## src/rtl/rr_arbiter8_disp.sv

```systemverilog
// Eight-way round-robin arbiter with bounded hold time, a one-cycle dead gap
// between owners, and a 7-segment display of the current owner index.
module rr_arbiter8_disp #(
    parameter int MAX_HOLD = 16
) (
    input  logic       clk,
    input  logic       rst_n,
    input  logic       en,
    input  logic [7:0] req,
    input  logic       done,
    output logic [7:0] gnt,
    output logic [2:0] gnt_id,
    output logic       gnt_valid,
    output logic       timeout,
    output logic [6:0] HEX
);

    localparam int HW = (MAX_HOLD > 2) ? $clog2(MAX_HOLD) : 1;

    typedef enum logic [1:0] {
        ST_IDLE = 2'd0,
        ST_BUSY = 2'd1,
        ST_GAP  = 2'd2
    } state_e;

    state_e        state_q, state_d;
    logic [2:0]    ptr_q, ptr_d;
    logic [HW-1:0] hold_cnt_q, hold_cnt_d;
    logic [7:0]    gnt_q, gnt_d;
    logic [2:0]    gnt_id_q, gnt_id_d;
    logic          gnt_valid_q, gnt_valid_d;
    logic          timeout_q, timeout_d;
    logic [2:0]    winner_s;
    logic          at_limit_s;
    logic          release_s;
    logic [6:0]    hex_s;

    function automatic logic [6:0] seg7(input logic [2:0] digit, input logic valid);
        logic [6:0] seg;
        case (digit)
            3'd0:    seg = 7'b1000000;
            3'd1:    seg = 7'b1111001;
            3'd2:    seg = 7'b0100100;
            3'd3:    seg = 7'b0110000;
            3'd4:    seg = 7'b0011001;
            3'd5:    seg = 7'b0010010;
            3'd6:    seg = 7'b0000010;
            3'd7:    seg = 7'b1111000;
            default: seg = 7'b1111111;
        endcase
        return valid ? seg : 7'b1111111;
    endfunction

    // Walk from ptr+7 down to ptr so the last hit is the first requester after ptr.
    always_comb begin
        logic [2:0] idx;
        idx      = 3'd0;
        winner_s = 3'd0;
        for (int i = 7; i >= 0; i--) begin
            idx      = ptr_q + 3'(i);
            winner_s = req[idx] ? idx : winner_s;
        end
    end

    assign at_limit_s = (hold_cnt_q == HW'(MAX_HOLD - 1));
    assign release_s  = done || !req[gnt_id_q] || !en || at_limit_s;

    // State register and registered outputs.
    always_ff @(posedge clk or negedge rst_n) begin
        if (!rst_n) begin
            state_q     <= ST_IDLE;
            ptr_q       <= 3'd0;
            hold_cnt_q  <= '0;
            gnt_q       <= 8'd0;
            gnt_id_q    <= 3'd0;
            gnt_valid_q <= 1'b0;
            timeout_q   <= 1'b0;
        end else begin
            state_q     <= state_d;
            ptr_q       <= ptr_d;
            hold_cnt_q  <= hold_cnt_d;
            gnt_q       <= gnt_d;
            gnt_id_q    <= gnt_id_d;
            gnt_valid_q <= gnt_valid_d;
            timeout_q   <= timeout_d;
        end
    end

    // Next-state and next-grant logic.
    always_comb begin
        state_d     = state_q;
        ptr_d       = ptr_q;
        hold_cnt_d  = hold_cnt_q;
        gnt_d       = gnt_q;
        gnt_id_d    = gnt_id_q;
        gnt_valid_d = gnt_valid_q;
        timeout_d   = 1'b0;
        case (state_q)
            ST_BUSY: begin
                if (release_s) begin
                    state_d     = ST_GAP;
                    ptr_d       = gnt_id_q + 3'd1;
                    gnt_d       = 8'd0;
                    gnt_id_d    = 3'd0;
                    gnt_valid_d = 1'b0;
                    // Pulse only when the hold limit is the sole reason.
                    timeout_d   = at_limit_s && !done && req[gnt_id_q] && en;
                end else begin
                    hold_cnt_d  = hold_cnt_q + HW'(1);
                end
            end
            ST_IDLE, ST_GAP: begin
                if (en && (req != 8'd0)) begin
                    state_d     = ST_BUSY;
                    hold_cnt_d  = '0;
                    gnt_d       = 8'd1 << winner_s;
                    gnt_id_d    = winner_s;
                    gnt_valid_d = 1'b1;
                end else begin
                    state_d     = ST_IDLE;
                    gnt_d       = 8'd0;
                    gnt_id_d    = 3'd0;
                    gnt_valid_d = 1'b0;
                end
            end
            default: begin
                state_d     = ST_IDLE;
                gnt_d       = 8'd0;
                gnt_id_d    = 3'd0;
                gnt_valid_d = 1'b0;
            end
        endcase
    end

    // Display decode from the registered owner.
    always_comb begin
        hex_s = seg7(gnt_id_q, gnt_valid_q);
    end

    assign gnt       = gnt_q;
    assign gnt_id    = gnt_id_q;
    assign gnt_valid = gnt_valid_q;
    assign timeout   = timeout_q;
    assign HEX       = hex_s;

endmodule

```

## config.mk

```make
export PLATFORM = ihp-sg13g2
export DESIGN_NAME = rr_arbiter8_disp
export DESIGN_NICKNAME = d
export VERILOG_FILES = /design/src/rtl/rr_arbiter8_disp.sv
export SDC_FILE = /design/constraint.sdc
export NUM_CORES = 1
export LEC_CHECK = 0
export BUFFER_PORTS_ARGS = -buffer_cell sg13g2_buf_1
export CORE_ASPECT_RATIO = 1.25
export CORE_MARGIN = 20
export CORE_UTILIZATION = 38
export CTS_BUF_LIST = sg13g2_buf_8
export CTS_CLUSTER_DIAMETER = 80
export DETAILED_ROUTE_END_ITERATION = 8
export SLEW_MARGIN = 10
export SYNTH_ARGS = -nofsm -noshare
export SYNTH_HDL_FRONTEND = slang
export SYNTH_SLANG_ARGS = --single-unit
```

## constraint.sdc

```tcl
create_clock -name clk -period 4.3 [get_ports clk]
set_clock_uncertainty 0.1 [all_clocks]
set_input_delay 1.29 -clock clk [delete_from_list [all_inputs] [get_ports clk]]
set_output_delay 1.29 -clock clk [all_outputs]
set_load 0.005 [all_outputs]
```

### After elaboration in Yosys (flattened, before gate mapping)

Memory sizes are Yosys's and may differ from the RTL's.
Index checks and enable logic that the tools add are counted.
W data, S select, Z words.

| storage, ports and cells | value |
|---|---|
| register bits after elaboration | 22 |
| logic and storage cells | 93 |
| memory bits (read-only) | 56 |
| memories kept | 1 |

| operators by class | value |
|---|---|
| shift-type cells | 1 |
| equal/unequal tests | 6 |
| reductions and logical operators | 16 |
| add/subtract/negate cells | 9 |
| multiplexer cells | 44 |
| order comparisons | 9 |

Memory list:

| memory | depth | width | read ports | clocked after Yosys merged registers in | write ports | RTL line | text |
|---|---|---|---|---|---|---|---|
| (name not given) | 8 | 7 | 1 | 0 | 0 | 40 | `case (digit)` |

Operator list:

| kind | count |
|---|---|
| $lt A3 B4 Y1 const B | 9 |
| $mux W3 | 10 |
| $bmux W1 S3 | 9 |
| $mux W8 | 2 |
| $pmux W8 S2 | 1 |
| $mux W1 | 14 |
| $add A3 B3 Y3 const B | 4 |
| $mux W4 | 2 |
| $pmux W4 S2 | 1 |
| $reduce_bool A8 Y1 | 1 |
| $shl A1 B3 Y8 const A | 1 |
| $mux W7 | 1 |
| $add A3 B1 Y3 const B | 2 |
| $add A3 B2 Y3 const B | 2 |
| $ne A2 B2 Y1 const B | 3 |
| $pmux W3 S2 | 1 |
| $add A4 B1 Y4 const B | 1 |
| $eq A4 B4 Y1 const B | 1 |
| $logic_and A1 B1 Y1 | 4 |
| $pmux W2 S2 | 1 |
| $logic_not A1 Y1 | 3 |
| $logic_or A1 B1 Y1 | 3 |
| $reduce_and A3 Y1 | 1 |
| $eq A2 B1 Y1 const B | 1 |
| other kinds (7) | 7 |

### Longest topological paths before layout

Gate-level depths: netlist of the first run.

| logic depth | value |
|---|---|
| depth in word-level cells | 14 |
| gate-level depth with buffers | 10 |
| gate-level depth less buffers | 7 |

### Worst setup path before layout of the first run

OpenSTA, ideal clock, no wires.

| timing path | value |
|---|---|
| kind | input-to-reg |
| start | input port req[1] |
| end | register gnt_q[7] (netlist: gnt[7]) |
| data required time | 4.071 ns |
| stages on the path | 8 |
| data arrival time | 2.189 ns |
| setup slack | 1.881 ns |
| library setup time | 0.129 ns |
| cell sequence | buf_2 nor2b_1 a22oi_1 a21o_1 a221oi_1 nor4_2 or3_2 o21ai_1 |

| on the way | value |
|---|---|
| cells in the longest elaborated chain, start to end | 13 |
| elaborated cells on any way between the ends | 36 |
| classes of those cells | eq/ne (1); shift (1); mux (28); reduce/logical (6) |

Ends and longest elaborated chain:

| item | RTL line | text |
|---|---|---|
| from (decl) | 9 | `input logic [7:0] req,` |
| $bmux W1 S3 | 61 | `winner_s = req[idx] ? idx : winner_s;` |
| $mux W1 (not written as such) | 61 |  |
| $mux W3 (8 in a row) | 61 |  |
| $shl A1 B3 Y8 | 116 | `gnt_d = 8'd1 << winner_s;` |
| $mux W8 | 113 | `if (en && (req != 8'd0)) begin` |
| $pmux W8 S2 | 98 | `case (state_q)` |
| to (signal assigned) | 82 | `gnt_q <= gnt_d;` |
| to (decl) | 29 | `logic [7:0] gnt_q, gnt_d;` |

Parallel ways exist; a longest one is shown, timed or not. The select of a mux whose other input is x is not followed.
A chain may end at the register's enable or synchronous reset.

### Final worst setup path of the first run

| timing path | value |
|---|---|
| start | input port req[4] |
| end | register gnt_q[6] (netlist: gnt[6]) |

Same word-level chain as after synthesis.

==> results of run 1 <==
per-layer routing:
| layer | track usage, % | part of all wire, % | wire length (um) | vias to the layer above |
|---|---|---|---|---|
| Metal5 | 0 | 0 | 0 | - |
| Metal3 | 7.63 | 40 | 3120 | 52 |
| Metal2 | 14.6 | 55 | 4300 | 931 |
| Metal1 | - | - | - | 1049 |
| Metal4 | 0 | 4.4 | 341 | 0 |
per-stage QoR:
step	total power, mW	area (um^2)	worst slack [ps]	hold slack (ps)
after floorplan	0.872	3760	1880	170
after global placement	0.929	3790	1520	171
after detailed placement	0.937	3790	1460	176
after CTS	1.07	3930	1610	184
after global routing	1.14	3930	1460	204
final	1.07	3930	1590	180
where the power goes:
| part | switching, mW | internal (mW) |
|---|---|---|
| Sequential | 0.0303 | 0.334 |
| Clock | 0.0474 | 0.0876 |
| Combinational | 0.324 | 0.247 |
worst min-delay path, stage by stage (launching register included):
cell and delay [ps]:
dfrbpq_1 170, nand2_1 30, o21ai_1 40
worst max-delay path by stage:
stage | cells past startpoint | slack (ps) | to | start
finish | 10 | 1590 | gnt[6] | req[4]
global route | 9 | 1460 | gnt[6] | req[7]
CTS | 9 | 1610 | gnt[6] | req[7]
detailed placement | 9 | 1460 | gnt[6] | req[7]
global placement | 9 | 1520 | gnt[1] | req[6]
floorplan | 8 | 1880 | gnt[7] | req[1]
layout make-up:
class / instances / area, um^2
clock inverter: 3 / 16.3
fill: 609 / 5470
clock buffer: 5 / 118
inverter: 17 / 94.3
multi-input combinational: 203 / 2240
sequential: 21 / 1030
timing repair buffer: 60 / 435
registers in the layout (all words and copies together), names as in the netlist:
signal	flops
gnt_id	3
ptr_q	3
state_q	2
hold_cnt_q	4
gnt	8
timeout	1
kinds of logic after synthesis:
logic type                after synthesis  share of synthesized area (%)
and+or+nand+nor                       100                           24.0
AOI/OAI and AO/OA                      79                           21.1
buffers and inverters                  40                           13.2
DFF                                    21                           27.4
muxes                                  19                           12.4
xor gates and xnor gates                5                           1.93
cell usage in the layout, fill, tap and decap left out, types with 2 or more instances in the layout:
master    instances
mux4_1            6
nor4_1            2
o21ai_1          41
xnor2_1           3
nand2b_1          9
nand4_1           4
and2_1            7
inv_1            19
xor2_1            2
a21oi_1          14
a21o_1            5
buf_1            60
nand2_1          28
nand3_1          11
a22oi_1          12
a221oi_1          7
nor2_1           11
nor2b_1          14
buf_8             5
mux2_1           12
dfrbpq_1         21
nand3b_1          2
and3_1            4
==> impl_metrics.json, run 1 <==
{
  "yosys-top-cells-count": "o21ai_1, nand2_1, dfrbpq_1",
  "synthCells": 264,
  "r2r_cells": 9,
  "reg2reg_setup_slack_ps": 2240,
  "fin_crit_sh_pct": 63.1,
  "synth-seq-cells": 21,
  "hp-class": "reg -> reg",
  "drv_fanout": 0,
  "synth_nets": 276,
  "io_pins": 32,
  "path_class": "in -> reg",
  "synthFlopType": "dfrbpq_1",
  "clk_latency_ps": 140,
  "min_path_cells": 2,
  "hold_buffers": 0,
  "yosys.area.top_type": "dfrbpq_1",
  "avgSynthCellArea_um2": 14.2,
  "portBuffers": 31,
  "rows": 28,
  "cp.arrival_ps": 2620,
  "wirelength_um": 7760,
  "drive_gt1_share_pct": 4.21,
  "dieArea_um2": 19500,
  "crit_chain": "buf_1 -> buf_1 -> buf_1 -> mux4_1 -> mux2_1 -> and3_1 -> and2_1 -> buf_1 -> nand2_1 -> o21ai_1",
  "layout.nets": 320,
  "required_ps": 4200,
  "rsz0062_at_grt": "no",
  "r2r-start": "ptr_q[2]",
  "grt_overflow": 0,
  "ant_nets": 0,
  "drc": 0,
  "cellLeakagePower_nw": 354,
  "taps": 0,
  "ys_types": 36,
  "wl_per_cell_um": 25.1,
  "cp-end-kind": "flip-flop",
  "synth_warnings": 1,
  "viasPerCell": 6.58,
  "synth_most_common_cell": "o21ai_1",
  "powerDensity_nw_per_um2": 273,
  "grt_pass1_vias": 2029,
  "maxCapViolCount": 0,
  "post_cts_resized": 0,
  "syn_area_um2": 3760,
  "instances_no_fill": 309,
  "place.gp.congestion": 0.468,
  "cts_tree": "built",
  "crit_top_cell": "buf_1",
  "holdPathEnd": "gnt[5]",
  "synth_top_area_share_pct": 27.4,
  "grt.total_usage_pct": 5.40,
  "slew_violations": 0,
  "core_area_um2": 9400,
  "dp_hpwl_um": 6380,
  "tightest_slew_ps": 271,
  "period_minus_slack_ps": 2710,
  "reg2reg_to": "gnt[4]",
  "dpl.cell_count": 301,
  "die_y_um": 151,
  "cp_num_buf_inv": 4,
  "start_util_pct": 40.0,
  "antenna_found_initial": 0,
  "hold_violations": 0,
  "cts-root-buf": "buf_8",
  "crit_slowest_cell": "mux4_1",
  "n_antenna_cell": 0,
  "tns_ps": 0,
  "setup_viol": 0,
  "drtIter0Drc": 191,
  "ys_top_cells_by_area": "dfrbpq_1, o21ai_1, mux4_1",
  "final_core_util_pct": 41.8,
  "grt_pass1_wl_um": 12400,
  "status": "finished clean",
  "area_delta_synth_final_pct": 4.44,
  "num_vias": 2032,
  "grt_max_degree": 9,
  "first_pass_iters": 4,
  "peakVddDrop_mv": 1.59,
  "clk_path_buf_depth": 2,
  "postCtsSetupBuffers": 0,
  "path_max_fanout": 8,
  "slew_headroom_pct": 89.2,
  "cts_buffers": 5,
  "fmax_mhz": 369,
  "cp_top_family": "buffers and inverters",
  "hp-start": "gnt[5]",
  "cts.htree.levels": 2,
  "path_clk_slew_ps": 30,
  "seq_area_frac_synth_pct": 27.4,
  "setup.worst_path.start_class": "input port",
  "cts_sinks": 21,
  "die_w_um": 129,
  "critical_path.max_stage_delay_ps": 190
}
No activity file was read; power rests on OpenSTA's default activity.
==> run 2, diff against run 1 <==
Clock period 4.3 ns to 2.5 ns, I/O delays scaled along.
==> run 2 against run 1 <==
Global-route usage is essentially flat. Sequential cell count is the same. Sequential power grew 76%. Critical path depth shrank 1. Hold slack lost 1.2 ps. Highest routed layer unchanged.
==> impl_metrics.json, run 2 (same netlist as run 1, synthesis figures left out) <==
{
  "grt_pass1_vias": 1999,
  "required_ps": 2410,
  "grt_max_degree": 9,
  "cellLeakagePower_nw": 353,
  "dpl.cell_count": 304,
  "final_common_cell": "buf_1",
  "cts_tree": "built",
  "grt.total_usage_pct": 5.43,
  "layout.nets": 323,
  "tns_ps": 0,
  "hp-start": "gnt[7]",
  "instances_no_fill": 312,
  "core_area_um2": 9400,
  "drive_gt1_share_pct": 5.13,
  "wl_per_cell_um": 24.7,
  "peakVddDrop_mv": 3.21,
  "slew_violations": 0,
  "start_util_pct": 40.0,
  "cp-startpoint": "req[7]",
  "clk_latency_ps": 140,
  "fmax_mhz": 478,
  "fin_crit_sh_pct": 83.6,
  "rsz0062_at_grt": "no",
  "timing.hold.ws_ps": 179,
  "postCtsSetupBuffers": 0,
  "slew_headroom_pct": 88.3,
  "num_vias": 2030,
  "largest_reg_flops": 8,
  "cts_buffers": 5,
  "die_w_um": 129,
  "cp-end-kind": "flip-flop",
  "taps": 0,
  "clk_path_buf_depth": 2,
  "path_max_fanout": 8,
  "grt_pass1_wl_um": 12500,
  "first_pass_iters": 4,
  "wirelength_um": 7710,
  "area_delta_synth_final_pct": 5.31,
  "final_core_util_pct": 42.1,
  "crit_end": "gnt[6]",
  "hold_buffers": 0,
  "drtIter0Drc": 102,
  "hp-class": "reg -> reg",
  "grt_overflow": 0,
  "r2r-start": "ptr_q[1]",
  "setup_viol": 0,
  "stdcell_area_um2": 3960,
  "r2r_cells": 9,
  "cts-root-buf": "buf_8",
  "placed_area_um2": 3830,
  "layout_common_cells": "buf_1, o21ai_1, nand2_1, dfrbpq_1, inv_1",
  "powerDensity_nw_per_um2": 468,
  "hold_violations": 0,
  "portBuffers": 31,
  "dp_hpwl_um": 6210,
  "reg2reg_setup_slack_ps": 650,
  "dieArea_um2": 19500,
  "drt-metal2-wl_um": 4190,
  "cp.arrival_ps": 2000,
  "status": "finished clean",
  "viasPerCell": 6.51,
  "period_minus_slack_ps": 2090,
  "reg2reg_to": "gnt[6]",
  "wl_metal4_um": 240,
  "rows": 28,
  "n_antenna_cell": 0,
  "setup.worst_path.start_class": "input port",
  "tightest_slew_ps": 292,
  "die_y_um": 151,
  "drv_fanout": 0,
  "cts.htree.levels": 2,
  "io_pins": 32,
  "maxCapViolCount": 0,
  "wl_metal3_um": 3280,
  "post_cts_resized": 0,
  "ant_nets": 0,
  "antenna_found_initial": 0,
  "drc": 0,
  "path_clk_slew_ps": 30,
  "place.gp.congestion": 0.468,
  "path_class": "in -> reg",
  "cts_sinks": 21
}
==> run 2: cell types whose count changed in the layout (fill, tap and decap cells not counted), sizes merged <==
cell | before | now
buf | 65 | 68
==> run 2: stage by stage <==
step	total power [mW]	setup WS [ps]
6_report	1.86	409
5_1_grt	1.98	295
4_1_cts	1.86	404
3_5_place_dp	1.62	257
3_3_place_gp	1.61	261
2_1_floorplan	1.50	621
==> run 2: area by class of cell <==
| cell class | count | area, um^2 |
|---|---|---|
| fillers | 610 | 5440 |
| multi-input cells | 203 | 2240 |
| flip-flops and latches | 21 | 1030 |
| repair buffers | 63 | 468 |
| clock buffers | 5 | 118 |
| inverters | 17 | 94.3 |
| clock inverters | 3 | 16.3 |
==> run 2: worst max-delay path: stages <==
cell     delay [ps]
buf_1           110
buf_1           150
mux4_1          200
mux2_1          110
and3_1          160
and2_1          180
buf_1           200
nand2_1          90
o21ai_1          50
==> run 2: worst min-delay path by stage <==
stage	slack, ps	cells past startpoint	to
final	180	2	gnt[7]
after global placement	170	2	gnt[3]
after detailed placement	180	2	gnt[7]
after global routing	210	2	gnt[3]
after CTS	180	2	gnt[7]
after floorplan	170	2	gnt[0]
==> run 2: layer usage <==
| metal | track usage [%] | up-vias | part of all wire [%] |
|---|---|---|---|
| Metal1 | - | 1049 | - |
| Metal2 | 14.5 | 939 | 54 |
| Metal3 | 7.82 | 42 | 43 |
| Metal4 | 0 | 0 | 3.1 |
| Metal5 | 0 | - | 0 |
==> run 2: where the power goes <==
part           switching (mW)  internal [mW]
logic                   0.549          0.428
clock network          0.0861          0.151
registers              0.0662          0.574
total                   0.702           1.15
==> run 3, diff against run 2 <==
Clock period 2.5 ns to 2 ns, I/O delays scaled along.
==> run 3 against run 2 <==
Die area unchanged. Via count increased by 1.6%. Clock power increased by 25%. First-iteration DRC count increased by 36%. Cell area increased by 2.1%. Critical path type unchanged. Wire length about the same. Critical endpoint unchanged. Register-to-register slack got worse by 380 ps. Hold slack improved by 2.2 ps. Largest power group unchanged. Global-route usage increased by 0.078 points. Core utilization increased by 0.87 points. Non-clock buffer count increased by 8. Setup slack got worse by 260 ps.
==> impl_metrics.json, run 3 (same netlist as run 1, synthesis figures left out) <==
{
  "period_minus_slack_ps": 1850,
  "path_class": "in -> reg",
  "cts_tree": "built",
  "cp-end-kind": "flip-flop",
  "crit_slowest_cell": "mux4_1",
  "grt_overflow": 0,
  "cts_sinks": 21,
  "core_area_um2": 9400,
  "crit_top_cell": "buf_1",
  "cp_top_family": "buffers and inverters",
  "final_common_cell": "buf_1",
  "top_usage_layer": "Metal2",
  "postCtsSetupBuffers": 0,
  "grt_pass1_vias": 2036,
  "rows": 28,
  "required_ps": 1900,
  "n_antenna_cell": 0,
  "fin_ws_ps": 153,
  "area_delta_synth_final_pct": 7.48,
  "cp.arrival_ps": 1750,
  "finalPower_mw": 2.31,
  "start_util_pct": 40.0,
  "gr-usage-metal4_pct": 0.0918,
  "first_pass_iters": 4,
  "taps": 0,
  "portBuffers": 31,
  "status": "finished clean",
  "hold_buffers": 0,
  "maxCapViolCount": 0,
  "layout.nets": 331,
  "clk_path_buf_depth": 2,
  "tns_ps": 0,
  "dp_hpwl_um": 6390,
  "cts-root-buf": "buf_8",
  "cts.htree.levels": 2,
  "hp-class": "reg -> reg",
  "grtUsagemetal3_pct": 7.52,
  "num_vias": 2062,
  "ant_nets": 0,
  "cts_buffers": 5,
  "pre_cts_slack_ps": 2.10,
  "tightest_slew_ps": 246,
  "drive_gt1_share_pct": 5.00,
  "grt_pass1_wl_um": 12600,
  "fmax_mhz": 541,
  "path_max_fanout": 8,
  "rsz0062_at_grt": "no",
  "powerDensity_nw_per_um2": 571,
  "final_core_util_pct": 43.0,
  "largest_reg_flops": 8,
  "grt.total_usage_pct": 5.50,
  "slew_headroom_pct": 90.2,
  "die_y_um": 151,
  "critical_path.max_stage_delay_ps": 200,
  "io_pins": 32,
  "setup_viol": 0,
  "drc": 0,
  "cellLeakagePower_nw": 345,
  "wirelength_um": 7720,
  "fin_crit_sh_pct": 92.4,
  "setup.worst_path.start_class": "input port",
  "timing.hold.ws_ps": 181,
  "dieArea_um2": 19500,
  "hold_violations": 0,
  "layout_common_cells": "buf_1, o21ai_1, nand2_1, dfrbpq_1, inv_1",
  "place.gp.congestion": 0.468,
  "cp_num_buf_inv": 3,
  "drv_fanout": 0,
  "post_cts_resized": 0,
  "grt_max_degree": 9,
  "crit_chain": "buf_1 -> buf_1 -> mux4_1 -> mux2_1 -> and3_1 -> and2_1 -> buf_1 -> nand2_1 -> o21ai_1",
  "drtIter0Drc": 139,
  "peakVddDrop_mv": 9.90,
  "path_clk_slew_ps": 30,
  "wl_per_cell_um": 24.1,
  "antenna_found_initial": 0,
  "die_w_um": 129,
  "slew_violations": 0,
  "clk_latency_ps": 140,
  "grt_use_metal2_pct": 15.1,
  "viasPerCell": 6.44
}
## run 3: through the flow
step / cell area, um^2 / std cells
4_1_cts: 4040 / 320
5_1_grt: 4040 / 320
3_5_place_dp: 3910 / 312
2_1_floorplan: 3760 / 264
3_3_place_gp: 3910 / 312
6_report: 4040 / 320
## run 3: path summary, 6_finish.rpt
kind / start / end / slack, ps / depth (start not counted)
worst min register to register: gnt[3] / gnt[3] / 180 / 2
worst max register to register: ptr_q[2] / gnt[6] / 270 / 8
max in group asynchronous: rst_n / gnt[6] / 860 / 2
min in group asynchronous: rst_n / hold_cnt_q[2] / 650 / 1
worst max-delay path: req[7] / gnt[6] / 150 / 9
worst min-delay path: gnt[3] / gnt[3] / 180 / 2
## run 3: area by class of cell
cell class                 count  area (um^2)
clock inverter                 3         16.3
multi-input combinational    203         2240
clock buffer                   5          118
sequential                    21         1030
fill                         621         5360
inverter                      17         94.3
timing repair buffer          71          550
## run 3: tightest hold or removal path: stages (launching register included)
cell	delay (ps)
dfrbpq_1	170
nand2_1	40
o21ai_1	40
## run 3: power by group
| part | switching [mW] | internal (mW) |
|---|---|---|
| Combinational | 0.679 | 0.540 |
| Clock | 0.107 | 0.189 |
| Sequential | 0.0760 | 0.718 |
| Total | 0.862 | 1.45 |
## run 3: routing by layer
metal   routed length, um  share of wire [%]
Metal2               4230                 55
Metal5                  0                  0
Metal3               3120                 40
Metal4                372                4.8
